### src/rtl/multicycle_main_controller_if.sv
// Control bundle between the multi-cycle main controller (master) and the
// datapath it steers (slave): opcode/flags in, enables, mux selects and debug state out.
interface multicycle_main_controller_if #(
  parameter int ALUOP_W = 2
);
  logic [6:0]         opCode;
  logic               zero;
  logic               memReady;
  logic               pcWrite;
  logic               irWrite;
  logic               adrSrc;
  logic               memRead;
  logic               memWrite;
  logic               regWrite;
  logic [1:0]         aluSrcA;
  logic [1:0]         aluSrcB;
  logic [1:0]         resultSrc;
  logic [ALUOP_W-1:0] ALUOp;
  logic               trap;
  logic [3:0]         state;

  modport master (
    input  opCode, zero, memReady,
    output pcWrite, irWrite, adrSrc, memRead, memWrite, regWrite,
           aluSrcA, aluSrcB, resultSrc, ALUOp, trap, state
  );

  modport slave (
    output opCode, zero, memReady,
    input  pcWrite, irWrite, adrSrc, memRead, memWrite, regWrite,
           aluSrcA, aluSrcB, resultSrc, ALUOp, trap, state
  );
endinterface

### src/rtl/multicycle_main_controller.sv
// Multi-cycle RISC-V main controller: Moore FSM with memory wait/timeout and sticky trap.
// Optional macro CUSTOM_ADDI3_EN adds opcode 0000010 as an I-type op with ALUOp=11.
module multicycle_main_controller #(
  parameter int ALUOP_W     = 2,
  parameter int MEM_TIMEOUT = 15
) (
  input logic                          clk,
  input logic                          reset,
  multicycle_main_controller_if.master bus
);

  localparam int CNT_W = (MEM_TIMEOUT > 0) ? $clog2(MEM_TIMEOUT + 1) : 1;

  localparam logic [3:0] S_FETCH    = 4'd0;
  localparam logic [3:0] S_DECODE   = 4'd1;
  localparam logic [3:0] S_MEMADR   = 4'd2;
  localparam logic [3:0] S_MEMREAD  = 4'd3;
  localparam logic [3:0] S_MEMWB    = 4'd4;
  localparam logic [3:0] S_MEMWRITE = 4'd5;
  localparam logic [3:0] S_EXECR    = 4'd6;
  localparam logic [3:0] S_EXECI    = 4'd7;
  localparam logic [3:0] S_ALUWB    = 4'd8;
  localparam logic [3:0] S_BEQ      = 4'd9;
  localparam logic [3:0] S_JALR     = 4'd10;
  localparam logic [3:0] S_JUMP     = 4'd11;
  localparam logic [3:0] S_TRAP     = 4'd12;

  localparam logic [6:0] OP_LOAD   = 7'b0000011;
  localparam logic [6:0] OP_STORE  = 7'b0100011;
  localparam logic [6:0] OP_RTYPE  = 7'b0110011;
  localparam logic [6:0] OP_ITYPE  = 7'b0010011;
  localparam logic [6:0] OP_BRANCH = 7'b1100011;
  localparam logic [6:0] OP_JAL    = 7'b1101111;
  localparam logic [6:0] OP_JALR   = 7'b1100111;
  localparam logic [6:0] OP_CUSTOM = 7'b0000010;

  logic [3:0]         r_state;
  logic [3:0]         w_next;
  logic [CNT_W-1:0]   r_wait_cnt;
  logic               r_trap;
  logic               w_wait_state;
  logic               w_timeout;

  logic               w_pc_write;
  logic               w_ir_write;
  logic               w_adr_src;
  logic               w_mem_read;
  logic               w_mem_write;
  logic               w_reg_write;
  logic [1:0]         w_alu_src_a;
  logic [1:0]         w_alu_src_b;
  logic [1:0]         w_result_src;
  logic [ALUOP_W-1:0] w_alu_op;

  assign w_wait_state = (r_state == S_FETCH) || (r_state == S_MEMREAD) ||
                        (r_state == S_MEMWRITE);
  assign w_timeout    = (MEM_TIMEOUT > 0) && w_wait_state && !bus.memReady &&
                        (r_wait_cnt == CNT_W'(MEM_TIMEOUT));

  always_comb begin
    w_next = r_state;
    case (r_state)
      S_FETCH: begin
        if (bus.memReady)   w_next = S_DECODE;
        else if (w_timeout) w_next = S_TRAP;
      end
      S_DECODE: begin
        case (bus.opCode)
          OP_LOAD, OP_STORE: w_next = S_MEMADR;
          OP_RTYPE:          w_next = S_EXECR;
          OP_ITYPE:          w_next = S_EXECI;
          OP_BRANCH:         w_next = S_BEQ;
          OP_JAL:            w_next = S_JUMP;
          OP_JALR:           w_next = S_JALR;
`ifdef CUSTOM_ADDI3_EN
          OP_CUSTOM:         w_next = S_EXECI;
`endif
          default:           w_next = S_TRAP;
        endcase
      end
      S_MEMADR:   w_next = (bus.opCode == OP_LOAD) ? S_MEMREAD : S_MEMWRITE;
      S_MEMREAD: begin
        if (bus.memReady)   w_next = S_MEMWB;
        else if (w_timeout) w_next = S_TRAP;
      end
      S_MEMWB:    w_next = S_FETCH;
      S_MEMWRITE: begin
        if (bus.memReady)   w_next = S_FETCH;
        else if (w_timeout) w_next = S_TRAP;
      end
      S_EXECR:    w_next = S_ALUWB;
      S_EXECI:    w_next = S_ALUWB;
      S_ALUWB:    w_next = S_FETCH;
      S_BEQ:      w_next = S_FETCH;
      S_JALR:     w_next = S_JUMP;
      S_JUMP:     w_next = S_ALUWB;
      S_TRAP:     w_next = S_TRAP;
      default:    w_next = S_TRAP;
    endcase
  end

  // Wait counter restarts whenever the state changes, so every access gets a fresh budget
  always_ff @(posedge clk or posedge reset) begin
    if (reset) begin
      r_state    <= S_FETCH;
      r_wait_cnt <= '0;
      r_trap     <= 1'b0;
    end else begin
      r_state <= w_next;
      if (w_next != r_state)
        r_wait_cnt <= '0;
      else if ((MEM_TIMEOUT > 0) && w_wait_state && !bus.memReady)
        r_wait_cnt <= r_wait_cnt + CNT_W'(1);
      if (w_next == S_TRAP)
        r_trap <= 1'b1;
    end
  end

  always_comb begin
    w_pc_write   = 1'b0;
    w_ir_write   = 1'b0;
    w_adr_src    = 1'b0;
    w_mem_read   = 1'b0;
    w_mem_write  = 1'b0;
    w_reg_write  = 1'b0;
    w_alu_src_a  = 2'b00;
    w_alu_src_b  = 2'b00;
    w_result_src = 2'b00;
    w_alu_op     = '0;
    case (r_state)
      S_FETCH: begin
        w_mem_read   = 1'b1;
        w_alu_src_b  = 2'b10;
        w_result_src = 2'b10;
        w_ir_write   = bus.memReady;
        w_pc_write   = bus.memReady;
      end
      S_DECODE: begin
        w_alu_src_a = 2'b01;
        w_alu_src_b = 2'b01;
      end
      S_MEMADR: begin
        w_alu_src_a = 2'b10;
        w_alu_src_b = 2'b01;
      end
      S_MEMREAD: begin
        w_mem_read = 1'b1;
        w_adr_src  = 1'b1;
      end
      S_MEMWB: begin
        w_result_src = 2'b01;
        w_reg_write  = 1'b1;
      end
      S_MEMWRITE: begin
        w_mem_write = 1'b1;
        w_adr_src   = 1'b1;
      end
      S_EXECR: begin
        w_alu_src_a = 2'b10;
        w_alu_op    = ALUOP_W'(2'b10);
      end
      S_EXECI: begin
        w_alu_src_a = 2'b10;
        w_alu_src_b = 2'b01;
        w_alu_op    = ALUOP_W'(2'b10);
`ifdef CUSTOM_ADDI3_EN
        if (bus.opCode == OP_CUSTOM) w_alu_op = ALUOP_W'(2'b11);
`endif
      end
      S_ALUWB:  w_reg_write = 1'b1;
      S_BEQ: begin
        w_alu_src_a = 2'b10;
        w_alu_op    = ALUOP_W'(2'b01);
        w_pc_write  = bus.zero;
      end
      S_JALR: begin
        w_alu_src_a = 2'b10;
        w_alu_src_b = 2'b01;
      end
      // PC takes the target held in ALUOut while the ALU forms the link value oldPC+4
      S_JUMP: begin
        w_alu_src_a = 2'b01;
        w_alu_src_b = 2'b10;
        w_pc_write  = 1'b1;
      end
      default: ;
    endcase
  end

  assign bus.pcWrite   = w_pc_write  & ~reset;
  assign bus.irWrite   = w_ir_write  & ~reset;
  assign bus.adrSrc    = w_adr_src   & ~reset;
  assign bus.memRead   = w_mem_read  & ~reset;
  assign bus.memWrite  = w_mem_write & ~reset;
  assign bus.regWrite  = w_reg_write & ~reset;
  assign bus.aluSrcA   = reset ? 2'b00 : w_alu_src_a;
  assign bus.aluSrcB   = reset ? 2'b00 : w_alu_src_b;
  assign bus.resultSrc = reset ? 2'b00 : w_result_src;
  assign bus.ALUOp     = reset ? '0 : w_alu_op;
  assign bus.trap      = r_trap;
  assign bus.state     = r_state;

endmodule

### src/flat_wrapper.sv
// flat-port wrapper written by rule: the top's interface ports become plain ports
module multicycle_main_controller_flat 
#(
  parameter int ALUOP_W     = 2,
  parameter int MEM_TIMEOUT = 15
)
  (clk, reset, bus_opCode, bus_zero, bus_memReady, bus_pcWrite, bus_irWrite, bus_adrSrc, bus_memRead, bus_memWrite, bus_regWrite, bus_aluSrcA, bus_aluSrcB, bus_resultSrc, bus_ALUOp, bus_trap, bus_state);
  multicycle_main_controller_if #(.ALUOP_W(ALUOP_W)) bus_i ();
  input logic clk;
  input logic reset;
  input wire logic [$bits(bus_i.opCode)-1:0] bus_opCode;
  input wire logic [$bits(bus_i.zero)-1:0] bus_zero;
  input wire logic [$bits(bus_i.memReady)-1:0] bus_memReady;
  output wire logic [$bits(bus_i.pcWrite)-1:0] bus_pcWrite;
  output wire logic [$bits(bus_i.irWrite)-1:0] bus_irWrite;
  output wire logic [$bits(bus_i.adrSrc)-1:0] bus_adrSrc;
  output wire logic [$bits(bus_i.memRead)-1:0] bus_memRead;
  output wire logic [$bits(bus_i.memWrite)-1:0] bus_memWrite;
  output wire logic [$bits(bus_i.regWrite)-1:0] bus_regWrite;
  output wire logic [$bits(bus_i.aluSrcA)-1:0] bus_aluSrcA;
  output wire logic [$bits(bus_i.aluSrcB)-1:0] bus_aluSrcB;
  output wire logic [$bits(bus_i.resultSrc)-1:0] bus_resultSrc;
  output wire logic [$bits(bus_i.ALUOp)-1:0] bus_ALUOp;
  output wire logic [$bits(bus_i.trap)-1:0] bus_trap;
  output wire logic [$bits(bus_i.state)-1:0] bus_state;
  assign bus_i.opCode = bus_opCode;
  assign bus_i.zero = bus_zero;
  assign bus_i.memReady = bus_memReady;
  assign bus_pcWrite = bus_i.pcWrite;
  assign bus_irWrite = bus_i.irWrite;
  assign bus_adrSrc = bus_i.adrSrc;
  assign bus_memRead = bus_i.memRead;
  assign bus_memWrite = bus_i.memWrite;
  assign bus_regWrite = bus_i.regWrite;
  assign bus_aluSrcA = bus_i.aluSrcA;
  assign bus_aluSrcB = bus_i.aluSrcB;
  assign bus_resultSrc = bus_i.resultSrc;
  assign bus_ALUOp = bus_i.ALUOp;
  assign bus_trap = bus_i.trap;
  assign bus_state = bus_i.state;
  multicycle_main_controller #(.ALUOP_W(ALUOP_W), .MEM_TIMEOUT(MEM_TIMEOUT)) u_core (.clk(clk), .reset(reset), .bus(bus_i));
endmodule
### config.mk
export PLATFORM = asap7
export DESIGN_NAME = multicycle_main_controller_flat
export DESIGN_NICKNAME = d
export VERILOG_FILES = /design/src/rtl/multicycle_main_controller_if.sv /design/src/rtl/multicycle_main_controller.sv /design/src/flat_wrapper.sv
export SDC_FILE = /design/constraint.sdc
export NUM_CORES = 1
export LEC_CHECK = 0
export ABC_AREA = 1
export BUFFER_PORTS_ARGS = -buffer_cell BUFx2_ASAP7_75t_R
export CORE_MARGIN = 1.2
export CORE_UTILIZATION = 35
export CORNER = TC
export CTS_BUF_LIST = BUFx8_ASAP7_75t_R BUFx16f_ASAP7_75t_R
export CTS_CLUSTER_DIAMETER = 5
export DETAILED_ROUTE_END_ITERATION = 8
export PLACE_DENSITY_LB_ADDON = 0.08
export SLEW_MARGIN = 0
export SYNTH_ARGS = -nofsm -noshare
export SYNTH_HDL_FRONTEND = slang
export SYNTH_SLANG_ARGS = --single-unit
export TNS_END_PERCENT = 20
### constraint.sdc
# times in ps, capacitances in fF
create_clock -name clk -period 310 [get_ports clk]
set_input_delay 46.5 -clock clk [delete_from_list [all_inputs] [get_ports clk]]
set_output_delay 46.5 -clock clk [all_outputs]
set_load 10 [all_outputs]
==> results of run 1 <==
-- stage by stage --
stage | utilization [%] | power, uW | hold slack, ps | TNS [ps] | instance area, sq um
3_5_place_dp | 47.93 | 361.3 | 67.82 | 0 | 20.97
3_3_place_gp | 47.93 | 361.3 | 71.08 | 0 | 20.97
6_report | 52.53 | 441.0 | 45.81 | -3.188 | 22.98
4_1_cts | 51.17 | 426.8 | 43.95 | -0.8800 | 22.38
2_1_floorplan | - | 299.5 | 60.68 | -29.14 | 16.74
5_1_grt | 52.53 | 459.0 | 47.03 | -62.90 | 22.98
-- worst min-delay path, stage by stage --
cell	delay (ps)
BUFx2_ASAP7_75t_R	19
INVx1_ASAP7_75t_R	14
BUFx3_ASAP7_75t_R	33
-- final cells by class --
cell class / count / share of cell area [%]
Multi-Input combinational cell: 103 / 49.18
Clock buffer: 3 / 2.284
Clock inverter: 1 / 0.1904
Timing Repair Buffer: 53 / 20.49
Tie cell: 9 / 1.713
Inverter: 23 / 5.203
Sequential cell: 9 / 14.85
Tap cell: 48 / 6.091
-- state kept, by name, summed over array words and instances (netlist names) --
signal	flops
u_core.bus.trap	1
u_core.bus.state	4
u_core.r_wait_cnt	4
-- power groups by stage --
stage	clock (uW)	combinational (uW)	sequential (uW)
after floorplan	0	249	50.7
after global placement	0	308	53.1
after detailed placement	0	308	53.2
after CTS	46.7	328	52.0
after global routing	48.3	358	52.6
final	45.9	343	51.8
-- cells in the mapped netlist, types with 3 or more instances --
| cell | instances | area, sq um |
|---|---|---|
| INVx1_ASAP7_75t_R | 19 | 0.8311 |
| NAND2x1_ASAP7_75t_R | 18 | 1.575 |
| NOR2x1_ASAP7_75t_R | 16 | 1.400 |
| OAI21x1_ASAP7_75t_R | 14 | 1.633 |
| DFFASRHQNx1_ASAP7_75t_R | 9 | 3.412 |
| AOI21x1_ASAP7_75t_R | 8 | 0.9331 |
| AO21x1_ASAP7_75t_R | 7 | 0.6124 |
| AND2x2_ASAP7_75t_R | 6 | 0.5249 |
| NAND2x2_ASAP7_75t_R | 6 | 0.8748 |
| NOR3x1_ASAP7_75t_R | 5 | 0.8019 |
| AND3x1_ASAP7_75t_R | 4 | 0.3499 |
| NAND3x1_ASAP7_75t_R | 3 | 0.4811 |
| OA21x2_ASAP7_75t_R | 3 | 0.3062 |
| XOR2x2_ASAP7_75t_R | 3 | 0.4811 |
-- worst max-delay path by stage --
stage / start / endpoint / slack [ps] / depth (start not counted)
final: u_core.bus.state[0]$_DFF_PP0_ / bus_pcWrite / -3 / 5
after global routing: u_core.bus.state[0]$_DFF_PP0_ / bus_pcWrite / -12 / 5
after CTS: u_core.bus.state[3]$_DFF_PP0_ / bus_pcWrite / -0.9 / 5
after detailed placement: u_core.bus.state[0]$_DFF_PP0_ / u_core.r_wait_cnt[3]$_DFFE_PP0P_ / 0.3 / 8
after global placement: u_core.bus.state[1]$_DFF_PP0_ / u_core.r_wait_cnt[0]$_DFFE_PP0P_ / 7 / 9
after floorplan: u_core.bus.state[0]$_DFF_PP0_ / u_core.r_wait_cnt[0]$_DFFE_PP0P_ / -6 / 9
-- kinds of logic after synthesis --
kind of cell | after synthesis | share of synthesized area (%)
AO/OA/AOI/OAI | 34 | 23.15
XOR/XNOR | 5 | 5.004
buffers and inverters | 26 | 10.10
flip-flops | 9 | 20.91
other | 1 | 0.2681
AND/OR/NAND/NOR | 64 | 40.57
-- routing by layer --
metal,part of all wire [%],global-route usage (%)
M2,40,12.88
M6,0,0
M7,0,0
M5,2.9,1.571
M4,8.0,1.748
M3,48,11.10
-- repair_timing --
action                     in CTS  in global routing
hold buffers                    0                  0
setup buffers                   7                  4
setup endpoints to repair       6                 12
gates resized for setup        12                 10
pin swaps                       4                  6
==> run summary, run 1 <==
The pin count of the biggest net entering global routing came out at 18. The half-perimeter wire length after detailed placement came out at 324.2 um. The total M4 wirelength after detailed routing came out at 30 um. The number of filler cells placed in the layout is 251. The multi-input gate area in the final layout is about 11 sq um. Clock tree synthesis found a total of 9 sinks.

The DRC violation count after routing is 0. Excluding fillers, the count of instances in the completed layout stands at 249. The total net switching power came out at ~240 uW. The die covers 85.14 sq um. STA classifies the critical path startpoint as a flop. The startpoint of the lowest-slack register-to-register path is u_core.bus.state[0]$_DFF_PP0_. The CTS buffer count came out at 3. The net count reported at finish came out at 213.

The category of cells accounting for the largest share of critical-path delay is simple AND/OR/NAND/NOR gates. The die width came out at roughly 9 um. The worst setup path is captured at an output pin. In the layout the commonest cells are BUFx3_ASAP7_75t_R, BUFx2_ASAP7_75t_R, INVx1_ASAP7_75t_R, NAND2x1_ASAP7_75t_R, NOR2x1_ASAP7_75t_R. The maximum single-stage delay on the critical path came out at just under 80 ps.

The critical path goes through NAND2x1, NOR2x1, AND2x2, AO221x2, BUFx6f. The mapped netlist covers approximately 16 sq um. The portion of the post-synthesis area used by sequential elements came out at 20.91%. The most frequent standard cell in the layout excluding fill and tap cells is BUFx3_ASAP7_75t_R. The final period demand of the worst path is 313.2 ps. The TritonCTS clock tree is done. The source-to-sink clock delay at the later pin of the worst-skew pair is 42 ps.

The die is between 9 and 10 um tall. Synthesis handed over a netlist of roughly 140 instances. The area added between synthesis and finish came out at 40.84%.

The DRC marker count from the first detailed-route iteration came out at 3. At the pin with the least slew margin, the transition time is between 50 and 60 ps. The proportion of power drawn by combinational gates came out at ~80%. The proportion of layout cells with a drive suffix above 1 came out at between 40% and 50%. A synthesized cell averages 0.1174 sq um.

The share of total power in sequential cells came out at 11.8%. The worst setup path is of the reg2out kind. The synthesized design contains 9 register bits.

The detailed-route wire length per cell is about 1.5 um. The global route total overflow is 0. The clock tree root buffer cell is BUFx8_ASAP7_75t_R. The internal cell power is around 200 uW. The min-delay analysis places its worst path in the category in2async. The total count of max-transition violations in the final report came to 0. At the placement stage, the worst setup path has a slack of about 0.26 ps.

Using the TritonRoute via totals, the vias-per-cell ratio works out to 5.514. At the end of routability-driven placement, the weighted congestion stood at between 0.5 and 0.6. The buffer depth of the longest clock path is 2. The flow ran to the end, but the final reports show violations. The capture instance of the worst register-to-register path is u_core.r_wait_cnt[2]$_DFFE_PP0P_.

The most instantiated flip-flop cell in the synthesis netlist is DFFASRHQNx1_ASAP7_75t_R. The worst clock skew came out at ~0.9 ps. The slack of the worst reg-to-reg path came out at roughly 3 ps. The switching power share of the total is 54.68%. STA puts the critical path data arrival time at approximately 270 ps. The placeable core region is around 44 sq um.

The peak supply drop is approximately 3.8 mV. Row generation in the floorplan step produced 24 rows. The deepest level of the CTS H-tree came out at 1. The routed layout has ~1400 vias. For this block, the routed nets add up to between 300 and 400 um of wire. The count of boundary I/O pins came out at 30. The remaining number of nets flagged by the antenna check after routing came out at 0. The largest fanout of any net on the critical path came out at 3.

The number of max-cap violations is 0. The maximum clock frequency is 3.193 GHz. The starting density of the core came out at between 30% and 40%.

The headroom to the max-slew limit is roughly 80%. The number of iterations in the first detailed-routing pass came out at 2. The number of hold violations in the final report is 0. The buffers plus inverters on the worst setup path came out at 1.

Detailed routing placed a total of approximately 180 um of wire on M3. The analysis attributes to cell leakage a power of ~0.021 uW. The worst setup margin came out at -3.188 ps.

The number of cells traversed by the worst register-to-register path is 9. Global routing used about 5.7% of the available tracks across all layers. The first global-routing pass estimated around 630 um of wire.

The total area of sequential cells came out at around 3.4 sq um. The wire length the detailed router placed on M2 is roughly 150 um. The required time of the critical path is about 260 ps. The power share of the clock group came out at a little over a tenth. The distinct cell type count after synthesis came out at 29. In this run, placement finished with an instance count of 234.

The count of yosys warnings during synthesis is 1. Setup repair after global routing could not meet its margin everywhere. The number of port buffers is 29.

The total power divided by cell area is 19190 nW/um^2. The clock slew seen by the registers of the worst setup and hold paths is around 11 ps. The largest individual stage delay along the critical path comes from the cell DFFASRHQNx1_ASAP7_75t_R. The count of antenna diodes in the layout came out at 0.

The share of the clock period used by the worst path after layout came out at 101.0%. The share of synthesized flip-flops with an asynchronous set or reset is 100.0%. Setup violations remaining at the end of the flow were counted as 1. The number of global-route vias before repair is 1296.

The final reports fail on negative setup slack.
Power figures use the tool's default switching activity.
==> run 2: changes to the inputs <==
CORE_UTILIZATION = 30   (was 35)
==> run summary, run 2 (same netlist as run 1, synthesis figures left out) <==
The kind of cell with the highest combined delay along the critical path is simple AND/OR/NAND/NOR gates. The number of max-cap violations came out at 0 (unchanged). The number of buffers added to fix hold violations after cts was 0 (unchanged). The floorplan row count is 26 (+8.3%). The height of the die came to 9.774 um (+5.9%). Setup repair after global routing could not meet its margin everywhere. The number of standard cells in the final layout excluding fillers came out at 250 (+0.40%).

The peak supply drop came out at 3.560 mV (-7.3%). The DRC marker count from the first detailed-route iteration came out at 1 (-2). The average vias per placed instance came out at 5.376 (-2.5%). The clock slew seen by the registers of the worst setup and hold paths is 11 ps (about the same).

The half-perimeter wire length after detailed placement is 316.5 um (-2.4%). The proportion of power drawn by combinational gates came out at 77.8% (about the same). The routed wire length is 355 um (-5.3%). The maximum single-stage delay on the critical path is 77 ps (about the same). The deepest level of the CTS H-tree came out at 1 (unchanged). The signal on the critical path passes through NAND2x1, NOR2x1, AND2x2, AO221x2, BUFx6f.

The number of iterations in the first detailed-routing pass came out at 3 (+1). The count of boundary I/O pins is 30 (unchanged). The most critical setup path has its startpoint at u_core.bus.state[0]$_DFF_PP0_. The buffer depth of the longest clock path is 2 (unchanged).

The final-report setup violation count was 0 (-1). The detailed-route wire length per cell came to 1.420 um (-5.7%). The switching power share of the total is 55.02% (+0.34 points). The cell depth of the worst setup path came to 5 (unchanged).

The overall via count from detail_route is 1344 (-2.1%). The number of filler cells placed in the layout came out at 289 (+15%). The starting density of the core is 31.88% (-5.4 points). The global route total overflow is 0 (unchanged). The overall routing resource usage was 4.693% (-0.96 points). The placeable core region came out at 51.18 sq um (+17%). The clock sink count came to 9 (unchanged). The number of hold violations in the final report is 0 (unchanged). The first-pass GRT wire length is 583 um (-7.0%). The total count of max-transition violations in the final report came to 0 (unchanged). The share of the clock period used by the worst path after layout is 99.23% (-1.8 points).

The path class of the tightest hold or removal check is in2async. The DRC violation count after routing was 0 (unchanged). The standby leakage power came out at 0.02066 uW (-0.68%). The weighted congestion reported at the end of routability-driven placement came out at 0.5252 (-1.3%). The critical path is of the reg2out type. The total net switching power was 239.9 uW (-0.50%). The number of placed instances, taps included came out at 236 (+0.85%).

The transition time at the pin with the least slew margin is 56.36 ps (-3.180 ps). The internal cell power was 196.1 uW (-1.9%). The clock tree root buffer cell is BUFx8_ASAP7_75t_R. The count of antenna diodes in the layout is 0 (unchanged). The fraction of the core area covered by cells at the end of the flow came out at 44.93% (-7.6 points). The most frequent standard cell in the layout excluding fill and tap cells is BUFx2_ASAP7_75t_R. The floorplan die area came out at 95.53 sq um (+12%).

The type of element capturing the critical path is an output pin. In the layout the commonest cells are BUFx2_ASAP7_75t_R, INVx1_ASAP7_75t_R, NAND2x1_ASAP7_75t_R. The total power divided by cell area was 18970 nW/um^2 (-1.2%). The die width came out at 9.774 um (+5.9%). The run finished with clean final reports. The proportion of layout cells with a drive suffix above 1 is 42.42% (-0.36 points). The pin count of the biggest net entering global routing was 14 (-4). The final period demand of the worst path is 307.6 ps (-5.580 ps). The share of total power in sequential cells came to 11.7% (about the same).

The TritonCTS clock tree is done. The maximum clock frequency came out at 3.251 GHz (+1.8%). The startpoint of the lowest-slack register-to-register path is u_core.bus.state[0]$_DFF_PP0_. The remaining number of nets flagged by the antenna check after routing came out at 0 (unchanged). The worst setup path is launched from a flop. The number of cells traversed by the worst register-to-register path came out at 10 (+1). The number of global-route vias before repair came to 1253 (-3.3%). The CTS buffer count came out at 3 (unchanged). The slack of the worst reg-to-reg path is 9 ps (+6 ps). The power share of the clock group came out at 10.6% (+0.2 points). The net count reported at finish came out at 210 (-1.4%). The largest fanout of any net on the critical path is 3 (unchanged). The number of port buffers is 29 (unchanged). The worst clock skew is 1.006 ps (+0.1017 ps).

The area added between synthesis and finish is 40.93% (about the same). The headroom to the max-slew limit is 82.39% (+0.99 points). The buffers plus inverters on the worst setup path came out at 1 (unchanged).

The source-to-sink clock delay at the later pin of the worst-skew pair came out at 42 ps (about the same). The endpoint identified for the worst register-to-register timing path is u_core.r_wait_cnt[1]$_DFFE_PP0P_. Among all stages on the critical path, the largest delay is contributed by DFFASRHQNx1_ASAP7_75t_R.

The critical path arrival is 261 ps (-6 ps). The required time of the critical path came out at 264 ps (about the same).
run 2: timing repair:
action,in CTS,in global routing
pin swaps,4,7
resized for setup,11,13
setup endpoints to repair,6,11
cloned,0,0
setup buffers,8,2
run 2: how the worst max path moves through the flow:
stage,to
6_report,bus_pcWrite
5_1_grt,bus_pcWrite
4_1_cts,bus_pcWrite
3_5_place_dp,u_core.r_wait_cnt[1]$_DFFE_PP0P_
3_3_place_gp,bus_aluSrcA[1]
2_1_floorplan,u_core.r_wait_cnt[0]$_DFFE_PP0P_
run 2: metrics by stage:
stage / total power, uW / setup TNS [ps] / hold slack, ps / setup WS (ps) / cell area [sq um]
2_1_floorplan: 299.5 / -29.14 / 60.68 / -5.900 / 16.74
3_3_place_gp: 357.7 / 0 / 69.70 / 8.158 / 20.91
3_5_place_dp: 358.0 / 0 / 68.09 / 3.877 / 20.91
4_1_cts: 426.5 / -0.5591 / 53.62 / -0.5591 / 22.45
5_1_grt: 453.9 / -20.49 / 57.29 / -5.472 / 22.99
6_report: 436.1 / 0 / 54.49 / 2.392 / 22.99
run 2: worst reg2reg max path: stages (launching register included):
cell and delay (ps):
DFFASRHQNx1_ASAP7_75t_R 77, INVx5_ASAP7_75t_R 19, BUFx6f_ASAP7_75t_R 22, NAND2x2_ASAP7_75t_R 11
AOI21x1_ASAP7_75t_R 18, OAI21x1_ASAP7_75t_R 24, OAI21x1_ASAP7_75t_R 20, NOR2x1_ASAP7_75t_R 17
NAND2x2_ASAP7_75t_R 18, XOR2x2_ASAP7_75t_R 38, NOR3x1_ASAP7_75t_R 17
run 2: layout make-up:
| cell class | count | area, sq um | share of cell area (%) |
|---|---|---|---|
| sequential | 9 | 3.412 | 14.84 |
| tie | 9 | 0.3937 | 1.712 |
| clock inverter | 1 | 0.04374 | 0.1902 |
| inverter | 23 | 1.210 | 5.263 |
| multi-input combinational | 103 | 11.36 | 49.40 |
| clock buffer | 3 | 0.5249 | 2.283 |
| tap | 52 | 1.516 | 6.595 |
| timing repair buffer | 50 | 4.534 | 19.72 |
run 2: power groups by stage:
stage	Sequential (uW)	Clock, uW	Combinational [uW]
floorplan	50.7	0	249
global placement	52.2	0	306
detailed placement	52.2	0	306
CTS	50.9	47.0	329
global route	51.3	49.1	353
finish	50.8	46.2	339
run 2: per-layer routing:
| metal | up-vias | global-route usage, % | wire, um |
|---|---|---|---|
| M5 | 0 | 1.555 | 12 |
| M7 | - | 0 | 0 |
| M4 | 12 | 1.499 | 27 |
| M2 | 712 | 10.96 | 155 |
| M1 | 551 | - | - |
| M6 | 0 | 0 | 0 |
| M3 | 69 | 8.783 | 160 |
==> run 3: changes to the inputs <==
PLACE_DENSITY = 0.51   (was unset)
PLACE_DENSITY_LB_ADDON = unset   (was 0.08)
==> run summary, run 3 (same netlist as run 1, synthesis figures left out) <==
The tree is rooted in a BUFx8_ASAP7_75t_R. The weighted congestion reported at the end of routability-driven placement came to 0.5241 (-0.21%). The worst hold slack came out at 49.85 ps (-4.635 ps). The worst clock skew is 0.8818 ps (-0.1241 ps). The clock sink count is 9 (unchanged). The fraction of the core area covered by cells at the end of the flow was 47.15% (+2.2 points). The final-report setup violation count came out at 0 (unchanged). From synthesis to final layout, the design area changed by 47.90%. The clock slew seen by the registers of the worst setup and hold paths came out at 11 ps (about the same). The number of iterations in the first detailed-routing pass is 2 (-1). The DRC violation count after routing is 0 (unchanged). The starting density of the core is 31.88% (unchanged). The floorplan die area is 95.53 sq um (unchanged).

The type of element launching the critical path is a flop. The detailed-route wire length per cell came out at 1.410 um (-0.71%). The number of port buffers is 29 (unchanged). The number of buffers added to fix hold violations after cts is 0 (unchanged).

The buffer depth of the longest clock path came out at 2 (unchanged). The average vias per placed instance is 5.291 (-1.6%). The TritonCTS clock tree is done. The total area of sequential cells was 3.412 sq um (unchanged).

The critical path arrival came out at 260 ps (about the same). The number of global-route vias before repair is 1286 (+2.6%). The final period demand of the worst path is 306.9 ps (-0.7265 ps). The headroom to the max-slew limit came out at 82.50% (+0.11 points). The multi-input gate area in the final layout is 11.30 sq um (-0.51%). The half-perimeter wire length after detailed placement was 321.5 um (+1.6%). The tightest min-delay check is of the in2async type. The overall routing resource usage is 4.781% (+0.088 points). The share of the clock period used by the worst path after layout is 98.99% (-0.23 points). The peak supply drop was 4.409 mV (+24%). The global route total overflow is 0 (unchanged). The number of max-cap violations is 0 (unchanged). The overall via count from detail_route is 1381 (+2.8%).

The count of antenna diodes in the layout came out at 0 (unchanged). The net count reported at finish came out at 221 (+5.2%). The worst setup path is of the reg2out kind. The number of filler cells placed in the layout came out at 288 (-0.35%). The transition time at the pin with the least slew margin came to 55.99 ps (-0.3676 ps).

The number of hold violations in the final report came out at 0 (unchanged). The count of boundary I/O pins came to 30 (unchanged). The worst setup path is captured at an output pin. The total count of max-transition violations in the final report is 0 (unchanged). The largest fanout of any net on the critical path came out at 5 (+2). The first-pass GRT wire length came out at 607 um (+4.1%). The placeable core region was 51.18 sq um (unchanged). The maximum clock frequency was 3.259 GHz (+0.24%).

The deepest level of the CTS H-tree is 1 (unchanged). The floorplan row count is 26 (unchanged). The remaining number of nets flagged by the antenna check after routing came out at 0 (unchanged). The height of the die came out at 9.774 um (unchanged). In the layout the commonest cells are BUFx3_ASAP7_75t_R, BUFx2_ASAP7_75t_R, NAND2x1_ASAP7_75t_R.

The library cell used most frequently in the layout, excluding fill and tap cells, is BUFx3_ASAP7_75t_R. The pin count of the biggest net entering global routing is 9 (-5). The CTS buffer count is 3 (unchanged). The total power divided by cell area is 19500 nW/um^2 (+2.8%). Setup repair after global routing could not meet its margin everywhere. The die width came to 9.774 um (unchanged). The source-to-sink clock delay at the later pin of the worst-skew pair is 41 ps (about the same). The routed wire length came to 368 um (+3.7%).

The proportion of layout cells with a drive suffix above 1 is 45.45% (+3.0 points). The run finished with clean final reports. The standby leakage power is 0.02288 uW (+11%). The required time of the critical path is 264 ps (about the same). The DRC marker count from the first detailed-route iteration came out at 7 (+6).
run 3: worst max-delay path, stage by stage, from the launching register on:
cell	delay, ps
DFFASRHQNx1_ASAP7_75t_R	71
BUFx6f_ASAP7_75t_R	30
OR3x2_ASAP7_75t_R	43
INVx2_ASAP7_75t_R	12
AO21x1_ASAP7_75t_R	16
AO21x1_ASAP7_75t_R	20
BUFx6f_ASAP7_75t_R	24
run 3: cell type report:
type | instances | area share, %
repair buffers | 61 | 23.75
flip-flops and latches | 9 | 14.14
tie cells | 9 | 1.631
multi-input cells | 103 | 46.83
inverters | 23 | 5.015
well taps | 52 | 6.284
clock inverters | 1 | 0.1813
clock buffers | 3 | 2.175
run 3: where the power goes:
group	internal (uW)	leakage [uW]	switching [uW]
clock	33.2	0.000742	12.5
combinational	150	0.0207	225
sequential	39.9	0.00139	9.34
run 3: metrics by stage:
stage | setup TNS [ps] | instances | instance area [sq um] | total power [uW] | setup slack [ps]
after floorplan | -29.14 | 147 | 16.74 | 299.5 | -5.900
after global placement | 0 | 242 | 21.43 | 374.7 | 8.469
after detailed placement | 0 | 242 | 21.43 | 375.1 | 8.308
after CTS | -4.970 | 251 | 22.92 | 440.3 | -4.970
after global routing | -18.16 | 261 | 24.13 | 487.9 | -5.282
final | 0 | 261 | 24.13 | 470.6 | 3.119
run 3: routing by layer:
layer	vias up	routed length, um	global-route usage, %
M1	573	-	-
M2	742	155	11.56
M3	57	175	9.166
M4	9	25	1.124
M5	0	11	1.253
M6	0	0	0
M7	-	0	0
run 3: path summary, 6_finish.rpt:
kind / startpoint / end / slack [ps] / depth (start not counted)
max: u_core.bus.state[1]$_DFF_PP0_ / bus_aluSrcA[1] / 3 / 6
min: reset / u_core.bus.state[1]$_DFF_PP0_ / 50 / 3
max reg2reg: u_core.bus.state[0]$_DFF_PP0_ / u_core.r_wait_cnt[0]$_DFFE_PP0P_ / 10 / 13
min reg2reg: u_core.bus.trap$_DFFE_PP0P_ / u_core.bus.trap$_DFFE_PP0P_ / 68 / 2
max in group asynchronous: reset / u_core.r_wait_cnt[3]$_DFFE_PP0P_ / 237 / 3
min in group clk: bus_opCode[5] / u_core.bus.state[0]$_DFF_PP0_ / 56 / 4
run 3: timing repair:
action                                  4_1_cts  5_1_grt
endpoints found under the setup margin        5       12
setup buffers                                 6       10
gates resized for setup                      19        9
endpoints found under the hold margin         0        0
pin swaps                                     1       14
